<file path="config.mk">
export PLATFORM = asap7
export DESIGN_NAME = neurram_spi_target_flat
export DESIGN_NICKNAME = d
export VERILOG_FILES = /design/src/rtl/neurram_spi_pkg.sv /design/src/rtl/neurram_spi_target_if.sv /design/src/rtl/neurram_sync_edge.sv /design/src/rtl/neurram_spi_target.sv /design/src/flat_wrapper.sv
export SDC_FILE = /design/constraint.sdc
export NUM_CORES = 2
export LEC_CHECK = 0
export ABC_AREA = 1
export CAP_MARGIN = 10
export CORE_ASPECT_RATIO = 0.8
export CORE_MARGIN = 1
export CORE_UTILIZATION = 35
export CORNER = WC
export CTS_CLUSTER_DIAMETER = 25
export CTS_CLUSTER_SIZE = 25
export DETAILED_ROUTE_END_ITERATION = 16
export DONT_BUFFER_PORTS = 1
export GPL_TIMING_DRIVEN = 1
export SYNTH_ARGS = -nofsm -noshare
export SYNTH_HDL_FRONTEND = slang
export SYNTH_SLANG_ARGS = --single-unit
</file>
<file path="constraint.sdc">
# times in ps, capacitances in fF
create_clock -name clk -period 7730 [get_ports clk]
set_input_delay 1546 -clock clk [delete_from_list [all_inputs] [get_ports clk]]
set_output_delay 1546 -clock clk [all_outputs]
set_load 2 [all_outputs]
</file>
<file path="src/rtl/neurram_spi_pkg.sv">
`default_nettype none
// ============================================================================
//  Module      : neurram_spi_pkg
//  Description : Shared definitions for the NeuRRAM SPI shift chain, used by
//                the target block and by the host shift controller: default
//                chain length and idle timeout, FSM state encoding, counter
//                widths, and a frame-length check helper.
//  Revision    : 1.0  initial release
// ============================================================================
package neurram_spi_pkg;

    localparam int unsigned c_SPI_LENGTH = 256;  // bits per lane
    localparam int unsigned c_TIMEOUT    = 64;   // idle clk cycles that end a frame
    localparam int unsigned c_LANES      = 2;    // serial lanes
    localparam int unsigned c_CNT_W      = 12;   // edge counter / bit_count width
    localparam int unsigned c_TMR_W      = 8;    // idle timer width (TIMEOUT <= 255)

    typedef enum logic [1:0] {
        ST_IDLE   = 2'd0,
        ST_SHIFT  = 2'd1,
        ST_UPDATE = 2'd2
    } spi_state_t;

    // True when a frame of 'count' edges is not a whole number of chains.
    function automatic logic frame_len_bad(input logic [c_CNT_W-1:0] count,
                                           input int unsigned        len);
        return (({{(32-c_CNT_W){1'b0}}, count} % len) != 32'd0);
    endfunction

endpackage
`default_nettype wire

</file>
<file path="src/rtl/neurram_spi_target_if.sv">
`default_nettype none
// ============================================================================
//  Module      : neurram_spi_target_if
//  Description : Serial bus between the host shift controller (master) and
//                the SPI shift-chain target (slave).
//                  spi_clk  : shift clock, host driven, asynchronous to clk
//                  spi_din  : one data bit per lane, LSB first
//                  spi_dout : return data, chain bit 0 of each lane
//  Revision    : 1.0  initial release
// ============================================================================
interface neurram_spi_target_if;
    import neurram_spi_pkg::*;

    logic               spi_clk;
    logic [c_LANES-1:0] spi_din;
    logic [c_LANES-1:0] spi_dout;

    modport master (output spi_clk, output spi_din, input  spi_dout);
    modport slave  (input  spi_clk, input  spi_din, output spi_dout);

endinterface
`default_nettype wire

</file>
<file path="src/rtl/neurram_sync_edge.sv">
`default_nettype none
// ============================================================================
//  Module      : neurram_sync_edge
//  Description : Two-flop synchronizer with rising-edge detect. A third
//                registered copy of the synchronized signal is compared with
//                stage 2 to flag a rising edge for exactly one clk cycle.
//  Ports       : clk, rst (async, active-high)
//                i_async : asynchronous input
//                o_sync  : synchronized level (stage 2)
//                o_rise  : one-cycle rising-edge strobe
//  Revision    : 1.0  initial release
// ============================================================================
module neurram_sync_edge (
    input  wire  clk,
    input  wire  rst,
    input  wire  i_async,
    output logic o_sync,
    output logic o_rise
);

    logic r_s1;
    logic r_s2;
    logic r_s3;

    always_ff @(posedge clk or posedge rst) begin
        if (rst) begin
            r_s1 <= 1'b0;
            r_s2 <= 1'b0;
            r_s3 <= 1'b0;
        end else begin
            r_s1 <= i_async;
            r_s2 <= r_s1;
            r_s3 <= r_s2;
        end
    end

    assign o_sync = r_s2;
    assign o_rise = r_s2 & ~r_s3;

endmodule
`default_nettype wire

</file>
<file path="src/rtl/neurram_spi_target.sv">
`default_nettype none
// ============================================================================
//  Module      : neurram_spi_target
//  Description : Two-lane SPI shift-chain target. Each lane is a SPI_LENGTH
//                bit chain shifted on spi_clk rising edges (MSB end takes new
//                data, bit 0 drives spi_dout). A frame ends after TIMEOUT idle
//                clk cycles; its contents, edge count and length error flag
//                are then published on cfg_out / bit_count / frame_err with a
//                one-cycle frame_done pulse. status_load (IDLE only) copies a
//                parallel readback word into the chain.
//  Ports       : clk, rst (async, active-high)
//                spi            : serial bus (slave modport)
//                i_status_in    : parallel readback, lane0 in low half
//                i_status_load  : one-cycle load request
//                o_cfg_out      : last completed frame, lane0 in low half
//                o_frame_done   : one-cycle pulse with fresh cfg_out
//                o_frame_err    : last frame length not a multiple of chain
//                o_bit_count    : edges in the last completed frame
//                o_busy         : FSM in SHIFT or UPDATE
//  Revision    : 1.0  initial release
// ============================================================================
module neurram_spi_target
    import neurram_spi_pkg::*;
#(
    parameter int unsigned SPI_LENGTH = c_SPI_LENGTH,
    parameter int unsigned TIMEOUT    = c_TIMEOUT
) (
    input  wire                            clk,
    input  wire                            rst,
    neurram_spi_target_if.slave            spi,
    input  wire  [c_LANES*SPI_LENGTH-1:0]  i_status_in,
    input  wire                            i_status_load,
    output logic [c_LANES*SPI_LENGTH-1:0]  o_cfg_out,
    output logic                           o_frame_done,
    output logic                           o_frame_err,
    output logic [c_CNT_W-1:0]             o_bit_count,
    output logic                           o_busy
);

    localparam int unsigned     c_W        = c_LANES * SPI_LENGTH;
    localparam logic [c_TMR_W-1:0] c_TMR_LAST = c_TMR_W'(TIMEOUT - 1);

    // ------------------------------------------------------------------
    // Synchronizers
    // ------------------------------------------------------------------
    logic               w_edge;
    logic               w_sclk_sync_unused;
    logic [c_LANES-1:0] w_din;
    logic [c_LANES-1:0] w_din_rise_unused;

    neurram_sync_edge u_sync_clk (
        .clk     (clk),
        .rst     (rst),
        .i_async (spi.spi_clk),
        .o_sync  (w_sclk_sync_unused),
        .o_rise  (w_edge)
    );

    generate
        for (genvar g = 0; g < int'(c_LANES); g++) begin : g_din_sync
            neurram_sync_edge u_sync_din (
                .clk     (clk),
                .rst     (rst),
                .i_async (spi.spi_din[g]),
                .o_sync  (w_din[g]),
                .o_rise  (w_din_rise_unused[g])
            );
        end
    endgenerate

    // ------------------------------------------------------------------
    // State
    // ------------------------------------------------------------------
    spi_state_t         r_state,   w_state_nxt;
    logic [c_W-1:0]     r_chain,   w_chain_nxt;
    logic [c_CNT_W-1:0] r_cnt,     w_cnt_nxt;
    logic [c_TMR_W-1:0] r_tmr,     w_tmr_nxt;
    logic               w_commit;
    logic [c_W-1:0]     w_shifted;
    logic [c_LANES-1:0] w_dout;

    // Per-lane shift image and serial return bit.
    always_comb begin
        w_shifted = '0;
        w_dout    = '0;
        for (int l = 0; l < int'(c_LANES); l++) begin
            w_shifted[l*SPI_LENGTH +: SPI_LENGTH] =
                {w_din[l], r_chain[l*SPI_LENGTH+1 +: SPI_LENGTH-1]};
            w_dout[l] = r_chain[l*SPI_LENGTH];
        end
    end

    // Next-state logic. Frame results are committed on the transition into
    // UPDATE so that frame_done is high during the UPDATE cycle together with
    // the new cfg_out/bit_count/frame_err. The chain cannot change between
    // that transition and UPDATE, so the published contents are the same.
    always_comb begin
        w_state_nxt = r_state;
        w_chain_nxt = r_chain;
        w_cnt_nxt   = r_cnt;
        w_tmr_nxt   = r_tmr;
        w_commit    = 1'b0;
        case (r_state)
            ST_IDLE: begin
                // A coincident load wins; the edge is discarded.
                if (i_status_load) begin
                    w_chain_nxt = i_status_in;
                end else if (w_edge) begin
                    w_chain_nxt = w_shifted;
                    w_cnt_nxt   = c_CNT_W'(1);
                    w_tmr_nxt   = '0;
                    w_state_nxt = ST_SHIFT;
                end
            end
            ST_SHIFT: begin
                if (w_edge) begin
                    w_chain_nxt = w_shifted;
                    w_cnt_nxt   = (r_cnt == '1) ? r_cnt : r_cnt + c_CNT_W'(1);
                    w_tmr_nxt   = '0;
                end else if (r_tmr == c_TMR_LAST) begin
                    w_commit    = 1'b1;
                    w_state_nxt = ST_UPDATE;
                end else begin
                    w_tmr_nxt   = r_tmr + c_TMR_W'(1);
                end
            end
            ST_UPDATE: begin
                if (w_edge) begin
                    w_chain_nxt = w_shifted;
                    w_cnt_nxt   = c_CNT_W'(1);
                    w_tmr_nxt   = '0;
                    w_state_nxt = ST_SHIFT;
                end else begin
                    w_state_nxt = ST_IDLE;
                end
            end
            default: begin
                w_state_nxt = ST_IDLE;
            end
        endcase
    end

    always_ff @(posedge clk or posedge rst) begin
        if (rst) begin
            r_state <= ST_IDLE;
            r_chain <= '0;
            r_cnt   <= '0;
            r_tmr   <= '0;
        end else begin
            r_state <= w_state_nxt;
            r_chain <= w_chain_nxt;
            r_cnt   <= w_cnt_nxt;
            r_tmr   <= w_tmr_nxt;
        end
    end

    // ------------------------------------------------------------------
    // Published frame results
    // ------------------------------------------------------------------
    always_ff @(posedge clk or posedge rst) begin
        if (rst) begin
            o_cfg_out    <= '0;
            o_bit_count  <= '0;
            o_frame_err  <= 1'b0;
            o_frame_done <= 1'b0;
        end else begin
            o_frame_done <= w_commit;
            if (w_commit) begin
                o_cfg_out   <= r_chain;
                o_bit_count <= r_cnt;
                o_frame_err <= frame_len_bad(r_cnt, SPI_LENGTH);
            end
        end
    end

    assign o_busy       = (r_state != ST_IDLE);
    assign spi.spi_dout = w_dout;

endmodule
`default_nettype wire

</file>
<file path="src/flat_wrapper.sv">
// flat-port wrapper written by rule: the top's interface ports become plain ports
module neurram_spi_target_flat import neurram_spi_pkg::*;
#(
    parameter int unsigned SPI_LENGTH = c_SPI_LENGTH,
    parameter int unsigned TIMEOUT    = c_TIMEOUT
)
  (clk, rst, i_status_in, i_status_load, o_cfg_out, o_frame_done, o_frame_err, o_bit_count, o_busy, spi_spi_clk, spi_spi_din, spi_spi_dout);
  neurram_spi_target_if spi_i ();
  input  wire clk;
  input  wire rst;
  input  wire  [c_LANES*SPI_LENGTH-1:0] i_status_in;
  input  wire i_status_load;
  output logic [c_LANES*SPI_LENGTH-1:0] o_cfg_out;
  output logic o_frame_done;
  output logic o_frame_err;
  output logic [c_CNT_W-1:0] o_bit_count;
  output logic o_busy;
  input wire logic [$bits(spi_i.spi_clk)-1:0] spi_spi_clk;
  input wire logic [$bits(spi_i.spi_din)-1:0] spi_spi_din;
  output wire logic [$bits(spi_i.spi_dout)-1:0] spi_spi_dout;
  assign spi_i.spi_clk = spi_spi_clk;
  assign spi_i.spi_din = spi_spi_din;
  assign spi_spi_dout = spi_i.spi_dout;
  neurram_spi_target #(.SPI_LENGTH(SPI_LENGTH), .TIMEOUT(TIMEOUT)) u_core (.clk(clk), .rst(rst), .spi(spi_i), .i_status_in(i_status_in), .i_status_load(i_status_load), .o_cfg_out(o_cfg_out), .o_frame_done(o_frame_done), .o_frame_err(o_frame_err), .o_bit_count(o_bit_count), .o_busy(o_busy));
endmodule
</file>
# After elaboration in Yosys (flattened, before gate mapping)
# Index checks and enable logic that the tools add are counted.
[word_totals] in_bits=518 out_inout_bits=529 regBits=1067
[classes] n_eq_ne=11 muxes=22 addsub=2 reduce_logical=9 bitwise_logic=2
[ops] operator="$mux 512" count=2
[ops] operator="$pmux 512 s2" count=1
[ops] operator="$mux 12" count=4
[ops] operator="$pmux 12 s3" count=1
[ops] operator="$mux 8" count=4
[ops] operator="$reduce_bool 32->1" count=1
[ops] operator="$pmux 8 s3" count=1
[ops] operator="$add 12x1->12 const B" count=1
[ops] operator="$eq 12x12->1 const B" count=1
[ops] operator="$ne 2x2->1 const B" count=5
[ops] operator="$add 8x1->8 const B" count=1
[ops] operator="$eq 8x6->1 const B" count=1
[ops] operator="$mux 2" count=4
[ops] operator="$reduce_and 4->1" count=2
[ops] operator="$pmux 2 s3" count=1
[ops] operator="$mux 1" count=4
[ops] operator="$reduce_bool 2->1" count=2
[ops] operator="$ne 3x3->1 const B" count=1
[ops] operator="$reduce_and 3->1" count=1
[ops] operator="$reduce_bool 3->1" count=1
[ops] operator="$eq 2x1->1 const B" count=1
[ops] operator="$eq 2x2->1 const B" count=1
[ops] operator="$logic_not 2->1" count=1
[ops] operator="$ne 2x1->1 const B" count=1
[ops] operator="other kinds (3)" count=3

# Longest topological paths before layout
[logic_depth] depth_word=5 depth_mapped=10 mapped_depth_nobuf=7

# Cells and area by module
# From an unflattened synthesis, not the netlist that was laid out.
[unflattened] hier_cells=5271 hier_area_um2=811.100
[modules_own_cells] module="neurram_spi_target" area_each_um2=806.507 cells_each=5244 instances=1 seq_area_each_um2=401.825
[modules_own_cells] module="neurram_sync_edge" area_each_um2=1.531 cells_each=9 instances=3 seq_area_each_um2=1.137

# Worst setup path after synthesis
# OpenSTA, ideal clock, no wires.
[synth_path] path_type="input-to-reg" startpoint="input i_status_load" endpoint="register u_core.r_chain[100]" arrival_ps=1804.6 path_slack_ps=5885.4 path_buffers=3 stages=7 cell_sequence="NAND3x2 -> INVx2 -> BUFx3 -> BUFx2 -> BUFx2 -> AO21x1 -> AOI22x1"
[synth_via] elab_chain_len=2
[synth_rtl] item="from (decl)" line="flat_wrapper.sv:12" text="input wire i_status_load;"
[synth_rtl] item="$mux 512" line="neurram_spi_target.sv:106" text="if (i_status_load) begin"
[synth_rtl] item="$pmux 512 s2" line="neurram_spi_target.sv:103" text="case (r_state)"
[synth_rtl] item="to (signal assigned)" line="neurram_spi_target.sv:151" text="r_chain <= w_chain_nxt;"
[synth_rtl] item="to (decl)" line="neurram_spi_target.sv:75" text="logic [c_W-1:0] r_chain, w_chain_nxt;"
# No other way between the ends.
# A chain may end at the register's enable or synchronous reset.

# Final worst setup path
[layout_path] startpoint="input i_status_load" endpoint="register u_core.r_chain[367]"
# Same word-level chain as after synthesis.

==> qor.txt <==
Crit path capture type: flip-flop
Clock skew: 17.2 ps
Hold_ws: 68.5 ps
Post-synth top flop: DFFASRHQNx1
Reg2reg setup slack: 6494 ps
Reg clk slew, reported paths: 25 ps
Setup crit start: i_status_load
Maximum vdd ir drop: 0.254 mV
Cell Count, Final, Fillers Out: 7043
DP HPWL: 15.0 mm
Avg WL per Cell: 2.97 um
Std-Cell Rows: 158
Vias per cell: 7.47
Initial core utilization: 35.2%
H-tree levels: 2
Ports placed on the boundary: 1047
Vias in the first global route: 45615
R2R Path End: u_core.o_cfg_out[316]
Seq pwr share: 46.9%
Die Ht: 44.9 um
Mapped cell area: 805 um2
Post-CTS setup buffers: 0
Synth area leaders: DFFASRHQNx1, NAND2x1, AO21x1
Switching share of power: 30.4%
Maximum root-to-sink buffer count: 3
FF-to-FF path depth: 12
Setup CP Type: input port to flip-flop
Final #Nets: 7085
Leak: 7490 nW
Seq cells post-synth: 1067
Synth unique cells: 29
ANT cells: 0
CP Launch Type: input port
Achievable Freq: 438 MHz
CTS tree: done
Worst Max-Slew Pin Slew: 310 ps
Psw: 0.0728 mW
Hold path depth: 1
Max Cap Viol: 0
Top-count cell post-synth: INVx1
Minimum clock period: 2283 ps
Cell taking the most area after synthesis: DFFASRHQNx1
Pwr Total: 0.240 mW
Clock power share: 38.0%
RSZ-0062 raised after global routing: false
Crit path max fanout: 63
Yosys top cell area share: 50.3%
Via count: 52594
Die Area: 2500 um2
Overall global routing resource usage: 9.70%
Placed insts: 6991
Min-delay worst type: flip-flop to flip-flop
Pins Over Slew Limit: 0
Clock Root Buffer: BUFx16f
Pwr/cell area: 280 nW/um2
Number of buffers added on ports: 0
Slew HR: 3.08%
Critical path required time: 7836 ps
Status: completed
CORE AREA: 2290 um2
Placed Area: 836 um2
P&R area growth vs syn: 6.62%
Seq/Total Area, Yosys: 50.3%
Placer Congestion: 0.583
1st-pass router iterations: 5
Hold_buf cts: 0
Final hold vios: 0
Remaining DRCs: 0
Grt total ovfl: 0
Reg area: 404 um2
1st-iter DRT viols: 1340
TritonCTS Buffers: 48
Largest net degree at the start of global routing: 98
Cell Int Power: 0.160 mW
Sink Count: 1067
Ys async rst share: 100%
Post-synth top cells: INVx1, DFFASRHQNx1, NAND2x1
TNS Setup: 0 ps
WL final: 20.9 mm
Worst skew pair latency: 132 ps
Die X: 55.6 um
Combinational fraction of design power: 15.1%
Final period util: 29.5%
Final ANT Viol Nets: 0
Share of cells above drive strength 1: 2.51%
Mapped Cells: 5770
Multi-input gate area: 315 um2
Post-CTS Resized: 0
Final Instance Area: 858 um2
CP arrival: 2388 ps
Worst setup path end: u_core.r_chain[367]
# fillers: 10926
Reg-to-reg critical path startpoint: u_core.r_state[1]
First-pass GRT wire length: 30.0 mm
Yosys warns: 1
Final Setup Violations: 0
Syn avg cell area: 0.139 um2
==> layout by cell type, fill, tap and decap left out <==
cell type / netlist / routed
NAND3x2: 1 / 1
INVx1: 1069 / 1068
NOR3x1: 1 / 1
NAND3x1: 4 / 4
AND2x2: 6 / 6
BUFx16f: 0 / 6
BUFx2: 302 / 7
NAND2x2: 5 / 5
AOI22x1: 509 / 509
AND2x4: 1 / 1
OAI22x1: 2 / 2
INVx4: 0 / 1
AOI211x1: 1 / 1
INVx6: 0 / 1
INVx2: 2 / 1
BUFx3: 55 / 14
OAI21x1: 28 / 28
AO21x1: 1041 / 1041
OA21x2: 7 / 7
BUFx6f: 0 / 15
AND4x1: 4 / 4
NOR2x2: 1 / 4
XNOR2x2: 1 / 1
XOR2x2: 2 / 2
DFFASRHQNx1: 1067 / 1067
AND3x1: 4 / 4
NOR2x1: 550 / 547
BUFx24: 0 / 45
CKINVDCx5p33: 0 / 1
TIEHIx1: 1 / 1067
OR3x1: 2 / 2
BUFx5: 0 / 47
NAND2x1: 1049 / 1049
AOI21x1: 8 / 8
==> how the worst min path moves through the flow <==
| stage | startpoint | to | slack [ps] |
|---|---|---|---|
| floorplan | u_core.g_din_sync[0].u_sync_din.r_s1 | u_core.g_din_sync[0].u_sync_din.o_sync | 67 |
| global placement | u_core.g_din_sync[0].u_sync_din.r_s1 | u_core.g_din_sync[0].u_sync_din.o_sync | 71 |
| finish | u_core.u_sync_clk.r_s1 | u_core.u_sync_clk.o_sync | 69 |
| global route | u_core.u_sync_clk.r_s1 | u_core.u_sync_clk.o_sync | 72 |
| detailed placement | u_core.g_din_sync[0].u_sync_din.r_s1 | u_core.g_din_sync[0].u_sync_din.o_sync | 71 |
| CTS | u_core.u_sync_clk.r_s1 | u_core.u_sync_clk.o_sync | 70 |
==> critical path, stage by stage <==
cell     delay (ps)
NAND3x2          42
INVx6            73
NOR2x2          129
BUFx5           148
BUFx5           140
BUFx3           152
AOI22x1          47
==> sequential cells by signal, summed over array words and instances (netlist names), 2 cells and up <==
register                             cells
u_core.o_bit_count                      12
u_core.r_state                           2
u_core.g_din_sync.u_sync_din.r_s1        2
u_core.r_tmr                             8
u_core.g_din_sync.u_sync_din.o_sync      2
u_core.o_cfg_out                       512
u_core.r_cnt                            12
u_core.r_chain                         512
==> cell families (layout without fill, tap and decap cells) <==
group / Yosys count / after routing / share of synthesized area (%)
AOI/OAI and AO/OA: 1596 / 1596 / 21.2
buffers and inverters: 1475 / 1206 / 10.7
xor gates and xnor gates: 3 / 3 / 0.0598
and+or+nand+nor: 1628 / 1628 / 17.8
DFF: 1067 / 1067 / 50.3
other: 1 / 1067 / 0.00543
==> layout make-up <==
class	count	area share, %
Sequential cell	1067	47.1
Multi-Input combinational cell	3227	36.7
Tap cell	476	1.62
Clock buffer	49	2.43
Tie cell	1067	5.44
Clock inverter	1	0.0374
Inverter	1071	5.47
Timing Repair Buffer	85	1.18
==> power by group through the flow <==
stage	clock, mW	sequential [mW]	combinational, mW
final	0.0912	0.112	0.0363
after global routing	0.0958	0.113	0.0385
after CTS	0.0921	0.113	0.0361
after detailed placement	0	0.114	0.0360
after global placement	0	0.114	0.0358
after floorplan	0	0.116	0.0339
==> metal layers <==
layer / GRT usage, % / wire [um] / vias up
M7: 0 / 3 / -
M1: - / - / 18486
M5: 4.15 / 1640 / 22
M2: 21.1 / 7050 / 29766
M3: 16.9 / 8780 / 3466
M6: 0.0978 / 39 / 4
M4: 6.30 / 3430 / 850
==> metrics by stage <==
stage                     setup slack (ps)  utilization (%)
after detailed placement              5346             36.6
final                                 5447             37.6
after floorplan                        910                -
after global placement                5347             36.6
after global routing                  5433             37.6
after CTS                             5493             37.5
No activity file was read; power rests on OpenSTA's default activity.
